--- config.mk ---
export PLATFORM = ihp-sg13g2
export DESIGN_NAME = run_sequencer
export DESIGN_NICKNAME = d
export VERILOG_FILES = /design/src/rtl/run_seq_pkg.sv /design/src/rtl/sat_counter.sv /design/src/rtl/run_sequencer.sv
export SDC_FILE = /design/constraint.sdc
export NUM_CORES = 1
export LEC_CHECK = 0
export BUFFER_PORTS_ARGS = -buffer_cell sg13g2_buf_2
export CORE_MARGIN = 24
export CORE_UTILIZATION = 40
export CTS_BUF_LIST = sg13g2_buf_16
export DETAILED_ROUTE_END_ITERATION = 10
export SLEW_MARGIN = 25
export SYNTH_ARGS = -nofsm -noshare
export SYNTH_HDL_FRONTEND = slang
export SYNTH_SLANG_ARGS = --single-unit
export TNS_END_PERCENT = 5
--- constraint.sdc ---
create_clock -name clk -period 1.45 [get_ports clk]
set_input_delay 0.29 -clock clk [delete_from_list [all_inputs] [get_ports clk]]
set_output_delay 0.29 -clock clk [all_outputs]
set_load 0.01 [all_outputs]
--- src/rtl/run_seq_pkg.sv ---
// Shared types and default constants for the run sequencer.
package run_seq_pkg;

    typedef enum logic [2:0] {
        StIdle,
        StResetCore,
        StRequest,
        StRun,
        StFinish
    } run_state_t;

    localparam int unsigned DefaultResetCycles     = 2;
    localparam int unsigned DefaultCycleCountWidth = 16;
    localparam int unsigned DefaultTimeoutCycles   = 50000;

    // Bits needed to hold a down-count starting at cycles-1.
    function automatic int unsigned down_cnt_width(input int unsigned cycles);
        return (cycles > 1) ? $clog2(cycles) : 1;
    endfunction

endpackage

--- src/rtl/sat_counter.sv ---
// Up-counter with synchronous clear and enable that holds at all-ones instead of wrapping.
module sat_counter #(
    parameter int unsigned WIDTH = 16
) (
    input  logic             clk,
    input  logic             reset,
    input  logic             clear,
    input  logic             enable,
    output logic [WIDTH-1:0] count
);

    logic [WIDTH-1:0] count_q;

    always_ff @(posedge clk) begin
        if (reset || clear) begin
            count_q <= '0;
        end else if (enable && (count_q != '1)) begin
            count_q <= count_q + WIDTH'(1);
        end
    end

    assign count = count_q;

endmodule

--- src/rtl/run_sequencer.sv ---
// Host run controller: start -> core reset -> one-cycle req -> wait for done, counting RUN cycles.
// Define RUN_SEQ_TIMEOUT_EN to enable the RUN-state watchdog (timed_out); otherwise it stays 0.
module run_sequencer
    import run_seq_pkg::*;
#(
    parameter int unsigned RESET_CYCLES      = DefaultResetCycles,
    parameter int unsigned CYCLE_COUNT_WIDTH = DefaultCycleCountWidth,
    parameter int unsigned TIMEOUT_CYCLES    = DefaultTimeoutCycles
) (
    input  logic                         clk,
    input  logic                         reset,
    input  logic                         start,
    output logic                         core_reset,
    output logic                         core_req,
    input  logic                         core_done,
    output logic                         busy,
    output logic                         finished,
    output logic                         timed_out,
    output logic [CYCLE_COUNT_WIDTH-1:0] cycle_count
);

    localparam int unsigned RstCntW = down_cnt_width(RESET_CYCLES);
    localparam logic [RstCntW-1:0] RstCntLoad = RstCntW'(RESET_CYCLES - 1);
    localparam logic [CYCLE_COUNT_WIDTH-1:0] TimeoutLast =
        CYCLE_COUNT_WIDTH'(TIMEOUT_CYCLES - 1);

`ifdef RUN_SEQ_TIMEOUT_EN
    localparam bit WatchdogEn = 1'b1;
`else
    localparam bit WatchdogEn = 1'b0;
`endif

    run_state_t       state_q;
    logic [RstCntW-1:0] rst_cnt_q;
    logic             core_reset_q;
    logic             core_req_q;
    logic             busy_q;
    logic             finished_q;
    logic             timed_out_q;

    logic             count_clr;
    logic             count_en;
    logic             wdog_expire;

    assign count_clr   = (state_q == StIdle) && start;
    assign count_en    = (state_q == StRun) && !core_done;
    // Constant-false when the watchdog is compiled out, so no comparator remains.
    assign wdog_expire = WatchdogEn && (cycle_count == TimeoutLast);

    sat_counter #(
        .WIDTH (CYCLE_COUNT_WIDTH)
    ) u_cycle_counter (
        .clk    (clk),
        .reset  (reset),
        .clear  (count_clr),
        .enable (count_en),
        .count  (cycle_count)
    );

    always_ff @(posedge clk) begin
        if (reset) begin
            state_q      <= StIdle;
            rst_cnt_q    <= '0;
            core_reset_q <= 1'b1;
            core_req_q   <= 1'b0;
            busy_q       <= 1'b0;
            finished_q   <= 1'b0;
            timed_out_q  <= 1'b0;
        end else begin
            core_req_q <= 1'b0;
            finished_q <= 1'b0;
            unique case (state_q)
                StIdle: begin
                    if (start) begin
                        state_q      <= StResetCore;
                        rst_cnt_q    <= RstCntLoad;
                        core_reset_q <= 1'b1;
                        busy_q       <= 1'b1;
                        timed_out_q  <= 1'b0;
                    end
                end
                StResetCore: begin
                    if (rst_cnt_q == '0) begin
                        state_q      <= StRequest;
                        core_reset_q <= 1'b0;
                        core_req_q   <= 1'b1;
                    end else begin
                        rst_cnt_q <= rst_cnt_q - RstCntW'(1);
                    end
                end
                StRequest: begin
                    state_q <= StRun;
                end
                StRun: begin
                    // done takes precedence over a coincident watchdog expiry
                    if (core_done) begin
                        state_q    <= StFinish;
                        finished_q <= 1'b1;
                    end else if (wdog_expire) begin
                        state_q     <= StFinish;
                        finished_q  <= 1'b1;
                        timed_out_q <= 1'b1;
                    end
                end
                StFinish: begin
                    state_q      <= StIdle;
                    busy_q       <= 1'b0;
                    core_reset_q <= 1'b1;
                end
                default: begin
                    state_q      <= StIdle;
                    busy_q       <= 1'b0;
                    core_reset_q <= 1'b1;
                end
            endcase
        end
    end

    assign core_reset = core_reset_q;
    assign core_req   = core_req_q;
    assign busy       = busy_q;
    assign finished   = finished_q;
    assign timed_out  = timed_out_q;

endmodule

Word-level counts from Yosys, hierarchy flattened
Index checks and enable logic that the tools add are counted.

cells by class
  add/subtract/negate cells = 2
  equality and inequality tests = 7
  multiplexer cells = 12
  bitwise operators = 4
  reduce and logical (&&, ||, !) cells = 15

operators with widths
  operator               count
  $add 16x1->16 const B  1
  $ne 16x16->1 const B   1
  $pmux 3 s4             1
  $mux 3                 3
  $eq 3x2->1 const B     2
  $ne 2x2->1 const B     3
  $reduce_and 3->1       2
  $reduce_or 2->1        3
  $mux 1                 5
  $not 1->1              4
  $pmux 1 s2             2
  $reduce_and 2->1       2
  $eq 3x1->1 const B     1
  $logic_and 1x1->1      3
  $logic_not 3->1        1
  $pmux 1 s3             1
  $reduce_or 3->1        1
  $reduce_bool 2->1      1
  $logic_not 1->1        1
  $logic_or 1x1->1       1
  $sub 1x1->1 const B    1

storage, ports and cells
  register bits after elaboration = 24
  bits of input ports = 4
  logic and storage cells = 47

Longest topological paths before layout
Gate-level depths: netlist of the first run.

  word-level depth = 4
  gate-level depth with buffers = 6
  mapped depth without buffers = 4

Hierarchy
A second synthesis of the first run with hierarchy kept.

unflattened totals
  cell total of the unflattened synthesis = 136
  area total of the unflattened synthesis = 2257.1 sq um

by module, submodules not included
  module         instances  cells an instance  area each (sq um)  seq. area each (sq um)
  sat_counter    1          98                 1602.1             783.8
  run_sequencer  1          38                 655.0              391.9

Worst setup path before layout of the first run
Ideal clock, no wire load.

  path type = reg2reg
  start = reg u_cycle_counter.count_q[1], in the netlist u_cycle_counter.count[1]
  end = reg u_cycle_counter.count_q[10], in the netlist u_cycle_counter.count[10]
  setup time = 118 ps
  data arrival time = 1141 ps
  required time = 1332 ps
  slack = 191 ps
  stages on the path, launching flop included = 5
  path buffers = 0
  path through = dfrbpq_1 > nand4_1 > nor4_2 > nand4_1 > mux2_1

between the ends
  longest elaborated chain between the ends = 2

ends and longest elaborated chain
  element                                                RTL line           source
  start: declaration                                     sat_counter.sv:12  logic [WIDTH-1:0] count_q;
  start signal: assignment                               sat_counter.sv:18  count_q <= count_q + WIDTH'(1);
  branches (longest 2 deep; another with $add 16x1->16)  --

Several ways; the timed one is not identified.
A chain may end at the register's enable or synchronous reset.

Worst setup path after layout of the first run
  start = reg u_cycle_counter.count_q[6], in the netlist u_cycle_counter.count[6]
  end = reg u_cycle_counter.count_q[15], in the netlist u_cycle_counter.count[15]

Same word-level chain as after synthesis.

==> results of run 1 <==
==> critical path: cells and delay by family (launching register included) <==
family | cells | cell delay [ps]
AO/OA/AOI/OAI | 1 | 90
AND/OR/NAND/NOR | 3 | 590
flip-flops | 1 | 210
buffers and inverters | 1 | 190
==> report_power, final <==
part | internal, mW | total (mW) | switching, mW
clock network | 0.502 | 0.693 | 0.191
logic | 0.0371 | 0.0907 | 0.0536
registers | 0.923 | 0.936 | 0.0126
==> final timing paths <==
check / startpoint / end
hold / removal: u_cycle_counter.count[3] / u_cycle_counter.count[3]
hold reg to reg: u_cycle_counter.count[3] / u_cycle_counter.count[3]
setup reg to reg: u_cycle_counter.count[6] / u_cycle_counter.count[15]
setup / recovery: u_cycle_counter.count[6] / u_cycle_counter.count[15]
==> registers in the layout (all words and copies together), names as in the netlist <==
name	count
u_cycle_counter.count	16
state_q	3
busy	1
core_req	1
core_reset	1
finished	1
rst_cnt_q	1
==> cell type report <==
cell class / instances / area share (%)
Inverter: 8 / 1.50
Tie cell: 25 / 6.24
Multi-Input combinational cell: 101 / 34.2
Timing Repair Buffer: 31 / 9.79
Clock buffer: 5 / 7.80
Sequential cell: 24 / 40.4
==> metrics by stage <==
stage / cell area (um^2) / std cells / power [mW] / util [%]
floorplan: 2430 / 163 / 1.00 / -
global placement: 2660 / 186 / 1.03 / 49.4
detailed placement: 2660 / 186 / 1.03 / 49.4
CTS: 2880 / 191 / 1.74 / 53.6
global route: 2910 / 194 / 1.77 / 54.1
finish: 2910 / 194 / 1.72 / 54.1
==> cell usage after synthesis <==
| library cell | count |
|---|---|
| and2_1 | 5 |
| inv_1 | 8 |
| nand2_1 | 5 |
| nor4_2 | 1 |
| nand4_1 | 7 |
| and3_1 | 3 |
| nor4_1 | 4 |
| or3_1 | 1 |
| a21oi_1 | 14 |
| o21ai_1 | 8 |
| or2_1 | 3 |
| or4_2 | 1 |
| a22oi_1 | 2 |
| nor2b_1 | 5 |
| and4_1 | 5 |
| mux2_1 | 1 |
| nand3_1 | 3 |
| buf_1 | 5 |
| nand2b_1 | 3 |
| tielo | 1 |
| tiehi | 1 |
| dfrbpq_1 | 24 |
| nor2_1 | 10 |
| nand3b_1 | 2 |
| a221oi_1 | 1 |
| nor3_1 | 17 |
==> layer usage <==
metal,GRT usage (%),vias to the layer above
Metal3,5.74,15
Metal1,-,610
Metal5,0,-
Metal2,9.87,474
Metal4,0,0
==> kinds of logic (layout without fill, tap and decap cells) <==
family / Yosys count / count (layout) / share of synthesized area (%)
simple gates: 75 / 75 / 32.7
compound gates: 25 / 25 / 10.4
mux: 1 / 1 / 0.801
flops: 24 / 24 / 51.9
buf+inv: 13 / 44 / 3.52
other cells: 2 / 25 / 0.641
==> timing repair <==
| action | in CTS | in global routing |
|---|---|---|
| endpoints found under the setup margin | 0 | 2 |
| gates resized for setup | 0 | 0 |
| setup buffers | 0 | 3 |
| hold buffers | 0 | 0 |
==> run summary, run 1 <==
DP HPWL - 3.12 mm
Slew HR - 88.5%
ANT cells - 0
Yosys top cell by area - dfrbpq_1
Clock transition at path regs - 20 ps
FMAX - 825 MHz
Total Wirelength - 4.03 mm
RSZ-0062 raised after global routing - no
Vias/cell - 5.66
share of layout cells above drive strength 1 - 16.5%
worst skew pair latency - 130 ps
tap cells - 0
crit path cell chain - nand4_1 -> nor4_2 -> buf_1 -> nand4_1 -> a21oi_1
Max Cap Violations - 0
starting DRC count in detailed routing - 38
Hold Path Depth - 2
Setup WS post-layout - 237 ps
synth top area cells - dfrbpq_1 52%, nor3_1 6.8%, a21oi_1 5.6%
H-Tree Level Count - 2
library cells used by synthesis - 26
Sink Count - 24
initial antenna violation count - 0
setup_tns - 0 ps
Buffers on Ports - 23
post-synthesis sequential area ratio - 51.9%
average wire per standard cell - 20.8 um
CP max FO - 7
CP max-delay cell - nand4_1
CTS max path bufs - 2
clock skew - 0.538 ps
Max Slew Vio Count - 0
syn_area_per_cell - 16.2 um^2
Final setup viols - 0
largest net degree at the start of global routing - 9
crit share post-route - 83.6%
most frequent cells in the layout - 24 x dfrbpq_1, 24 x tiehi, 24 x buf_2
R2R setup slack - 240 ps
R2R cell count - 5
PwrDens - 591 nW/um^2
Leak - 169 nW
Hold Vio Cnt, Final - 0
Pre-antenna DRT Iters - 4
Worst Path Required - 1460 ps
Metal3 WL - 1.75 mm
GR Overflow Total - 0
footprint of the multi-input gates - 996 um^2
Starting Density - 42.1%
Slew @ Worst Pin - 289 ps
Reg area - 1180 um^2
Yosys reg bits - 24
most used cell, CP - nand4_1
Post-route DRC - 0
vias in the first global route - 1044
Die Y - 123 um
dpl ws - 125 ps
post-synth top area share - 51.9%
Mapped Area - 2270 um^2
worst hold slack - 306 ps
WL Metal2 - 2.24 mm
status - complete, no violations
Max rail drop VDD - 7000 uV
Fill cells - 305
max-fanout violation count - 0
WL Metal4 - 47 um
delay of the slowest critical-path stage - 240 ps
core footprint - 5380 um^2
first-pass GRT wire length - 6.44 mm
synthesis warning total - 1
startpoint types - flop
TritonCTS clock tree - done
hold crit path type - flop to flop
TritonCTS Buffers - 5
full die area - 15200 um^2
Antenna Violating Nets Remaining - 0
Crit Path Class - flop to flop
root buffer cell - buf_16
Final min period - 1210 ps
FP Rows - 19
Die Wd - 123 um
Total GRT Usage - 3.78%
top sig layer - Metal4
Final GP Congestion - 0.499
Critical Path End Type - flop
post-layout net count - 200
Post-Syn Instances - 140
Via Count - 1099
Area growth syn-to-layout - 28.3%
io pins - 25
Worst Path Arrival - 1220 ps
Note: power is estimated with default switching activity, not from simulation.
==> run 2: changes to the inputs <==
clock period = 1.2 ns   (was 1.45 ns; I/O delays follow)
==> run 2 against run 1 <==
Final area increased by 5.7%. Maximum frequency grew 3.2%. Utilization is 3.1 points higher. Global-route usage increased by 0.27 points. Sequential power up 21%. Via count up 9.6%. Critical endpoint is now u_cycle_counter.count[10]. Largest cell class unchanged.
==> run summary, run 2 (synthesis gave the netlist of run 1 again) <==
busiest grt layer - Metal2
most frequent cells in the layout - 26 x buf_2, 24 x tiehi, 23 x buf_1
CTS max path bufs - 2 (unchanged)
Buffers on Ports - 23 (unchanged)
clock skew - 1.15 ps (+0.611 ps)
setup_tns - 0 ps (unchanged)
final core utilization - 57.2% (+3.1 points)
R2R setup slack - 30 ps (-210 ps)
Clock transition at path regs - 20 ps (about the same)
Critical Path End Type - flop
Worst Path Arrival - 1190 ps (-30 ps)
Vias/cell - 5.60 (-1.1%)
Max Slew Vio Count - 0 (unchanged)
worst r2r dst - u_cycle_counter.count[10]
first-pass GRT wire length - 6.92 mm (+7.4%)
crit share post-route - 97.9% (+14 points)
largest net degree at the start of global routing - 9 (unchanged)
Final GP Congestion - 0.498 (-0.20%)
average wire per standard cell - 20.3 um (-2.4%)
R2R cell count - 6 (+1)
hold crit path type - input port to flop
Final setup viols - 0 (unchanged)
Area growth syn-to-layout - 35.7%
initial antenna violation count - 0 (unchanged)
Final min period - 1170 ps (-38.1 ps)
Worst Path Required - 1220 ps (-240 ps)
Metal3 usage in global routing - 6.27% (+0.53 points)
Pre-antenna DRT Iters - 4 (unchanged)
Hold Path Depth - 2 (unchanged)
io pins - 25 (unchanged)
worst skew pair latency - 130 ps (about the same)
Slew @ Worst Pin - 269 ps (-20.0 ps)
Metal4 track demand over resource - 0% (unchanged)
Via Count - 1204 (+9.6%)
RSZ-0062 raised after global routing - yes
Max Cap Violations - 0 (unchanged)
status - complete, no violations
Slew HR - 89.3% (+0.80 points)
startpoint types - flop
core footprint - 5380 um^2 (unchanged)
ANT cells - 0 (unchanged)
H-Tree Level Count - 2 (unchanged)
DP HPWL - 3.43 mm (+9.9%)
vias in the first global route - 1156 (+11%)
hold path startpoint - reset
CP Launch Point - u_cycle_counter.count[2]
worst hold slack - 294 ps (-12.1 ps)
Die Y - 123 um (unchanged)
Antenna Violating Nets Remaining - 0 (unchanged)
GR Overflow Total - 0 (unchanged)
most common cell after layout, fill and taps aside - buf_2
FP Rows - 19 (unchanged)
post-layout net count - 218 (+9.0%)
FMAX - 851 MHz (+3.2%)
Sink Count - 24 (unchanged)
Hold Vio Cnt, Final - 0 (unchanged)
full die area - 15200 um^2 (unchanged)
Crit Path Class - flop to flop
Leak - 159 nW (-5.6%)
tap cells - 0 (unchanged)
Total Wirelength - 4.36 mm (+8.1%)
share of layout cells above drive strength 1 - 19.1% (+2.6 points)
Max rail drop VDD - 6770 uV (-3.2%)
global routing usage on Metal2 - 10.4% (+0.57 points)
TritonCTS clock tree - done
max reg flops - 16 (unchanged)
starting DRC count in detailed routing - 62 (+63%)
Post-route DRC - 0 (unchanged)
root buffer cell - buf_16
R2R Path Start - u_cycle_counter.count[2]
PwrDens - 683 nW/um^2 (+15%)
Worst Hold Endpoint - core_req
max-fanout violation count - 0 (unchanged)
CP max FO - 6 (-1)
Total GRT Usage - 4.05% (+0.27 points)
TritonCTS Buffers - 5 (unchanged)
Die Wd - 123 um (unchanged)
Starting Density - 42.1% (unchanged)
## run 2: changes by cell type in the layout (fill, tap and decap cells not counted), sizes merged
cell,change
buf,+18
inv,+3
## run 2: repair_timing
item,in CTS,in global routing
cloned,0,0
setup buffers,4,2
pin swaps,2,9
setup endpoints to repair,1,11
hold buffers,0,0
gates resized for setup,0,5
## run 2: area by class of cell
class | instances | area (um^2)
inverters | 8 | 43.5
multi-input cells | 101 | 1020
clock inverters | 3 | 16.3
repair buffers | 49 | 403
flip-flops and latches | 24 | 1180
clock buffers | 5 | 227
fillers | 300 | 2300
tie cells | 25 | 181
## run 2: per-stage QoR
| step | std cells | cell area (um^2) | total power, mW | setup WS (ps) |
|---|---|---|---|---|
| floorplan | 163 | 2440 | 1.21 | -23.5 |
| global placement | 201 | 2760 | 1.24 | 36.6 |
| detailed placement | 201 | 2760 | 1.25 | -20.5 |
| CTS | 213 | 3030 | 2.11 | 1.88 |
| global route | 215 | 3080 | 2.17 | -111 |
| finish | 215 | 3080 | 2.10 | 25.5 |
## run 2: routing by layer
layer / wire length, um / part of all wire (%)
Metal4: 87 / 2.0
Metal3: 1890 / 43
Metal5: 0 / 0
Metal2: 2380 / 55
## run 2: report_power, final
group	internal, mW	total [mW]	switching [mW]
logic	0.0432	0.115	0.0720
registers	1.12	1.13	0.0100
clock network	0.614	0.858	0.244
total	1.77	2.10	0.326
## run 2: critical path, stage by stage, from the launching register on
cell	delay, ps
dfrbpq_2	190
nand4_1	110
buf_2	130
nor4_2	210
buf_1	130
nand4_1	120
mux2_1	160
## run 2: worst max-delay path by stage
stage               slack (ps)  cells past startpoint                         to
global placement            40                      6  u_cycle_counter.count[15]
detailed placement         -20                      6  u_cycle_counter.count[15]
finish                      30                      6  u_cycle_counter.count[10]
CTS                          2                      6  u_cycle_counter.count[15]
global route              -110                      6  u_cycle_counter.count[14]
floorplan                  -20                      4  u_cycle_counter.count[10]
==> run 3: changes to the inputs <==
ABC_AREA = 1   (was default)
TNS_END_PERCENT = 20   (was 5)
==> run 3 against run 2 <==
The run now ends with negative setup slack unresolved. Via count about the same. Clock skew increased by 0.72 ps. Sequential share of layout area is 2.6 points lower. Critical endpoint is now u_cycle_counter.count[14]. Count of clock-buffer cells in the layout unchanged. Cell count is 16% higher. Routed wire length fell by 0.18%. Worst setup slack worse by 100 ps. Clock power grew 0.5%. Critical path depth increased by 5.
==> run summary, run 3 <==
largest family of logic cells by synthesized area - simple AND/OR/NAND/NOR gates
max-fanout violation count - 0 (unchanged)
max reg flops - 16 (unchanged)
Post-route DRC - 0 (unchanged)
Yosys top cell by area - dfrbpq_1
vias in the first global route - 1190 (+2.9%)
Max Cap Violations - 0 (unchanged)
Worst Path Required - 1220 ps (about the same)
Compound-Gate Fraction of Synth Area - 4.58% (-5.8 points)
Worst Hold Endpoint - core_req
XOR/XNOR share of the synthesized area - 1.83% (+1.8 points)
Slew HR - 93.5% (+4.2 points)
startpoint types - flop
Clock transition at path regs - 20 ps (about the same)
Synth top cells by count - 32 x nand2_1, 24 x dfrbpq_1, 23 x inv_1
tap cells - 0 (unchanged)
syn_area_per_cell - 14.2 um^2 (-12%)
Final GP Congestion - 0.478 (-4.2%)
largest net degree at the start of global routing - 9 (unchanged)
delay of the slowest critical-path stage - 180 ps (-30 ps)
GR Overflow Total - 0 (unchanged)
initial antenna violation count - 0 (unchanged)
post-layout net count - 252 (+16%)
Vias/cell - 4.84 (-14%)
Sink Count - 24 (unchanged)
most common cell after layout, fill and taps aside - buf_1
Total GRT Usage - 3.93% (-0.13 points)
Pre-antenna DRT Iters - 4 (unchanged)
worst hold slack - 290 ps (-3.63 ps)
full die area - 15700 um^2 (+3.0%)
Buffers on Ports - 23 (unchanged)
Leak - 153 nW (-4.0%)
hold path startpoint - rst_cnt_q
Setup WS post-layout - -79.2 ps (-105 ps)
clock skew - 1.87 ps (+0.723 ps)
H-Tree Level Count - 2 (unchanged)
status - complete, but fails checks
simple-gate share of the synthesized area - 35.1% (+2.3 points)
Total Wirelength - 4.35 mm (-0.18%)
R2R Path Start - u_cycle_counter.count[1]
Slew @ Worst Pin - 163 ps (-106 ps)
CP Launch Point - u_cycle_counter.count[1]
first-pass GRT wire length - 6.86 mm (-0.84%)
placed cell count - 236 (+17%)
synthesis warning total - 1 (unchanged)
Antenna Violating Nets Remaining - 0 (unchanged)
Critical Path End Type - flop
dpl ws - -132 ps (-112 ps)
Hold Vio Cnt, Final - 0 (unchanged)
DP HPWL - 3.52 mm (+2.5%)
power consumption - 2.30 mW (+9.5%)
FMAX - 782 MHz (-8.2%)
RSZ-0062 raised after global routing - yes
Fill cells - 329 (+9.7%)
most frequent cells in the layout - 28 x buf_1, 26 x buf_2, 24 x inv_1, 24 x tiehi, 21 x nand2_1
Max rail drop VDD - 5750 uV (-15%)
library cells used by synthesis - 27 (+3.8%)
R2R cell count - 11 (+5)
failing checks - negative setup slack
worst r2r dst - u_cycle_counter.count[14]
setup_tns - -757 ps (-757 ps)
Crit Path Class - flop to flop
TritonCTS Buffers - 5 (unchanged)
share of layout cells above drive strength 1 - 26.9% (+7.8 points)
crit share post-route - 107% (+8.7 points)
top-count cell post-synth - nand2_1
Yosys reg bits - 24 (unchanged)
CP max-delay cell - dfrbpq_2
Worst Path Arrival - 1300 ps (+110 ps)
TritonCTS clock tree - done
CTS max path bufs - 2 (unchanged)
average wire per standard cell - 17.5 um (-14%)
FP Rows - 19 (unchanged)
Area growth syn-to-layout - 38.4%
Max Slew Vio Count - 0 (unchanged)
hold crit path type - flop to flop
crit path cell chain - nand2_2 -> nor3_2 -> nand4_1 -> buf_2 -> nor2_2 -> nand2_2 -> nor2b_2 -> nand3_1 -> nor2_2 -> nand2b_2 -> and2_1
root buffer cell - buf_16
Die Y - 125 um (+1.5%)
synth top area cells - dfrbpq_1 49%, nand2_1 9.8%, inv_1 5.3%
core footprint - 5520 um^2 (+2.6%)
starting DRC count in detailed routing - 35 (-44%)
Synth Flop Type - dfrbpq_1
Starting Density - 43.1% (+0.99 points)
Post-Syn Instances - 167 (+19%)
Via Count - 1205 (+0.083%)
io pins - 25 (unchanged)
post-synthesis sequential area ratio - 49.4% (-2.5 points)
multiplexer area fraction after synthesis - 0% (-0.80 points)
# hold bufs at CTS - 0 (unchanged)
CP max FO - 3 (-3)
Non-Filler Instances - 249 (+16%)
ANT cells - 0 (unchanged)
worst skew pair latency - 130 ps (about the same)
Final setup viols - 14 (+14)
Mapped Area - 2380 um^2 (+5.0%)
Die Wd - 125 um (+1.5%)
R2R setup slack - -80 ps (-100 ps)
post-synth top area share - 49.4% (-2.5 points)
PwrDens - 698 nW/um^2 (+2.3%)
Final min period - 1280 ps (+105 ps)
Hold Path Depth - 1 (-1)
run 3: kinds of logic after synthesis:
family,after synthesis
compound gates,12
simple gates,97
other cells,2
flops,24
buf+inv,29
xor+xnor,3
run 3: cell type report:
| class | instances | area (um^2) | share of cell area (%) |
|---|---|---|---|
| tie cells | 25 | 181 | 5.51 |
| clock inverters | 3 | 16.3 | 0.496 |
| inverters | 23 | 129 | 3.91 |
| repair buffers | 57 | 501 | 15.2 |
| multi-input cells | 112 | 1060 | 32.1 |
| clock buffers | 5 | 227 | 6.89 |
| flip-flops and latches | 24 | 1180 | 35.9 |
run 3: layer usage:
layer / wire length [um] / global-route usage [%] / vias to the layer above / part of all wire [%]
Metal2: 2370 / 9.79 / 509 / 54
Metal5: 0 / 0 / - / 0
Metal1: - / - / 680 / -
Metal3: 1920 / 6.31 / 16 / 44
Metal4: 59 / 0 / 0 / 1.4
run 3: where the power goes:
| part | internal, mW | switching [mW] | total, mW |
|---|---|---|---|
| sequential | 1.16 | 0.0181 | 1.18 |
| clock | 0.614 | 0.248 | 0.862 |
| combinational | 0.106 | 0.154 | 0.260 |
| total | 1.88 | 0.420 | 2.30 |
run 3: how the worst max path moves through the flow:
stage	to	slack [ps]
global placement	u_cycle_counter.count[8]	-60
floorplan	u_cycle_counter.count[11]	-110
global route	u_cycle_counter.count[4]	-210
finish	u_cycle_counter.count[14]	-80
detailed placement	u_cycle_counter.count[8]	-130
CTS	u_cycle_counter.count[5]	-90
run 3: worst max-delay path: cells and delay by family, from the launching register on:
family / cells / cell delay, ps
AND/OR/NAND/NOR: 10 / 870
flip-flops: 1 / 180
buffers and inverters: 1 / 130
run 3: through the flow:
stage	instance area, um^2	utilization, %
floorplan	2550	-
CTS	3240	58.7
detailed placement	2930	53.2
finish	3290	59.7
global placement	2930	53.2
global route	3290	59.7
run 3: repair_timing:
item	CTS	global route
resized for setup	9	14
pin swaps	6	2
setup buffers	4	1
cloned	0	0
endpoints found under the hold margin	0	0
endpoints found under the setup margin	16	16
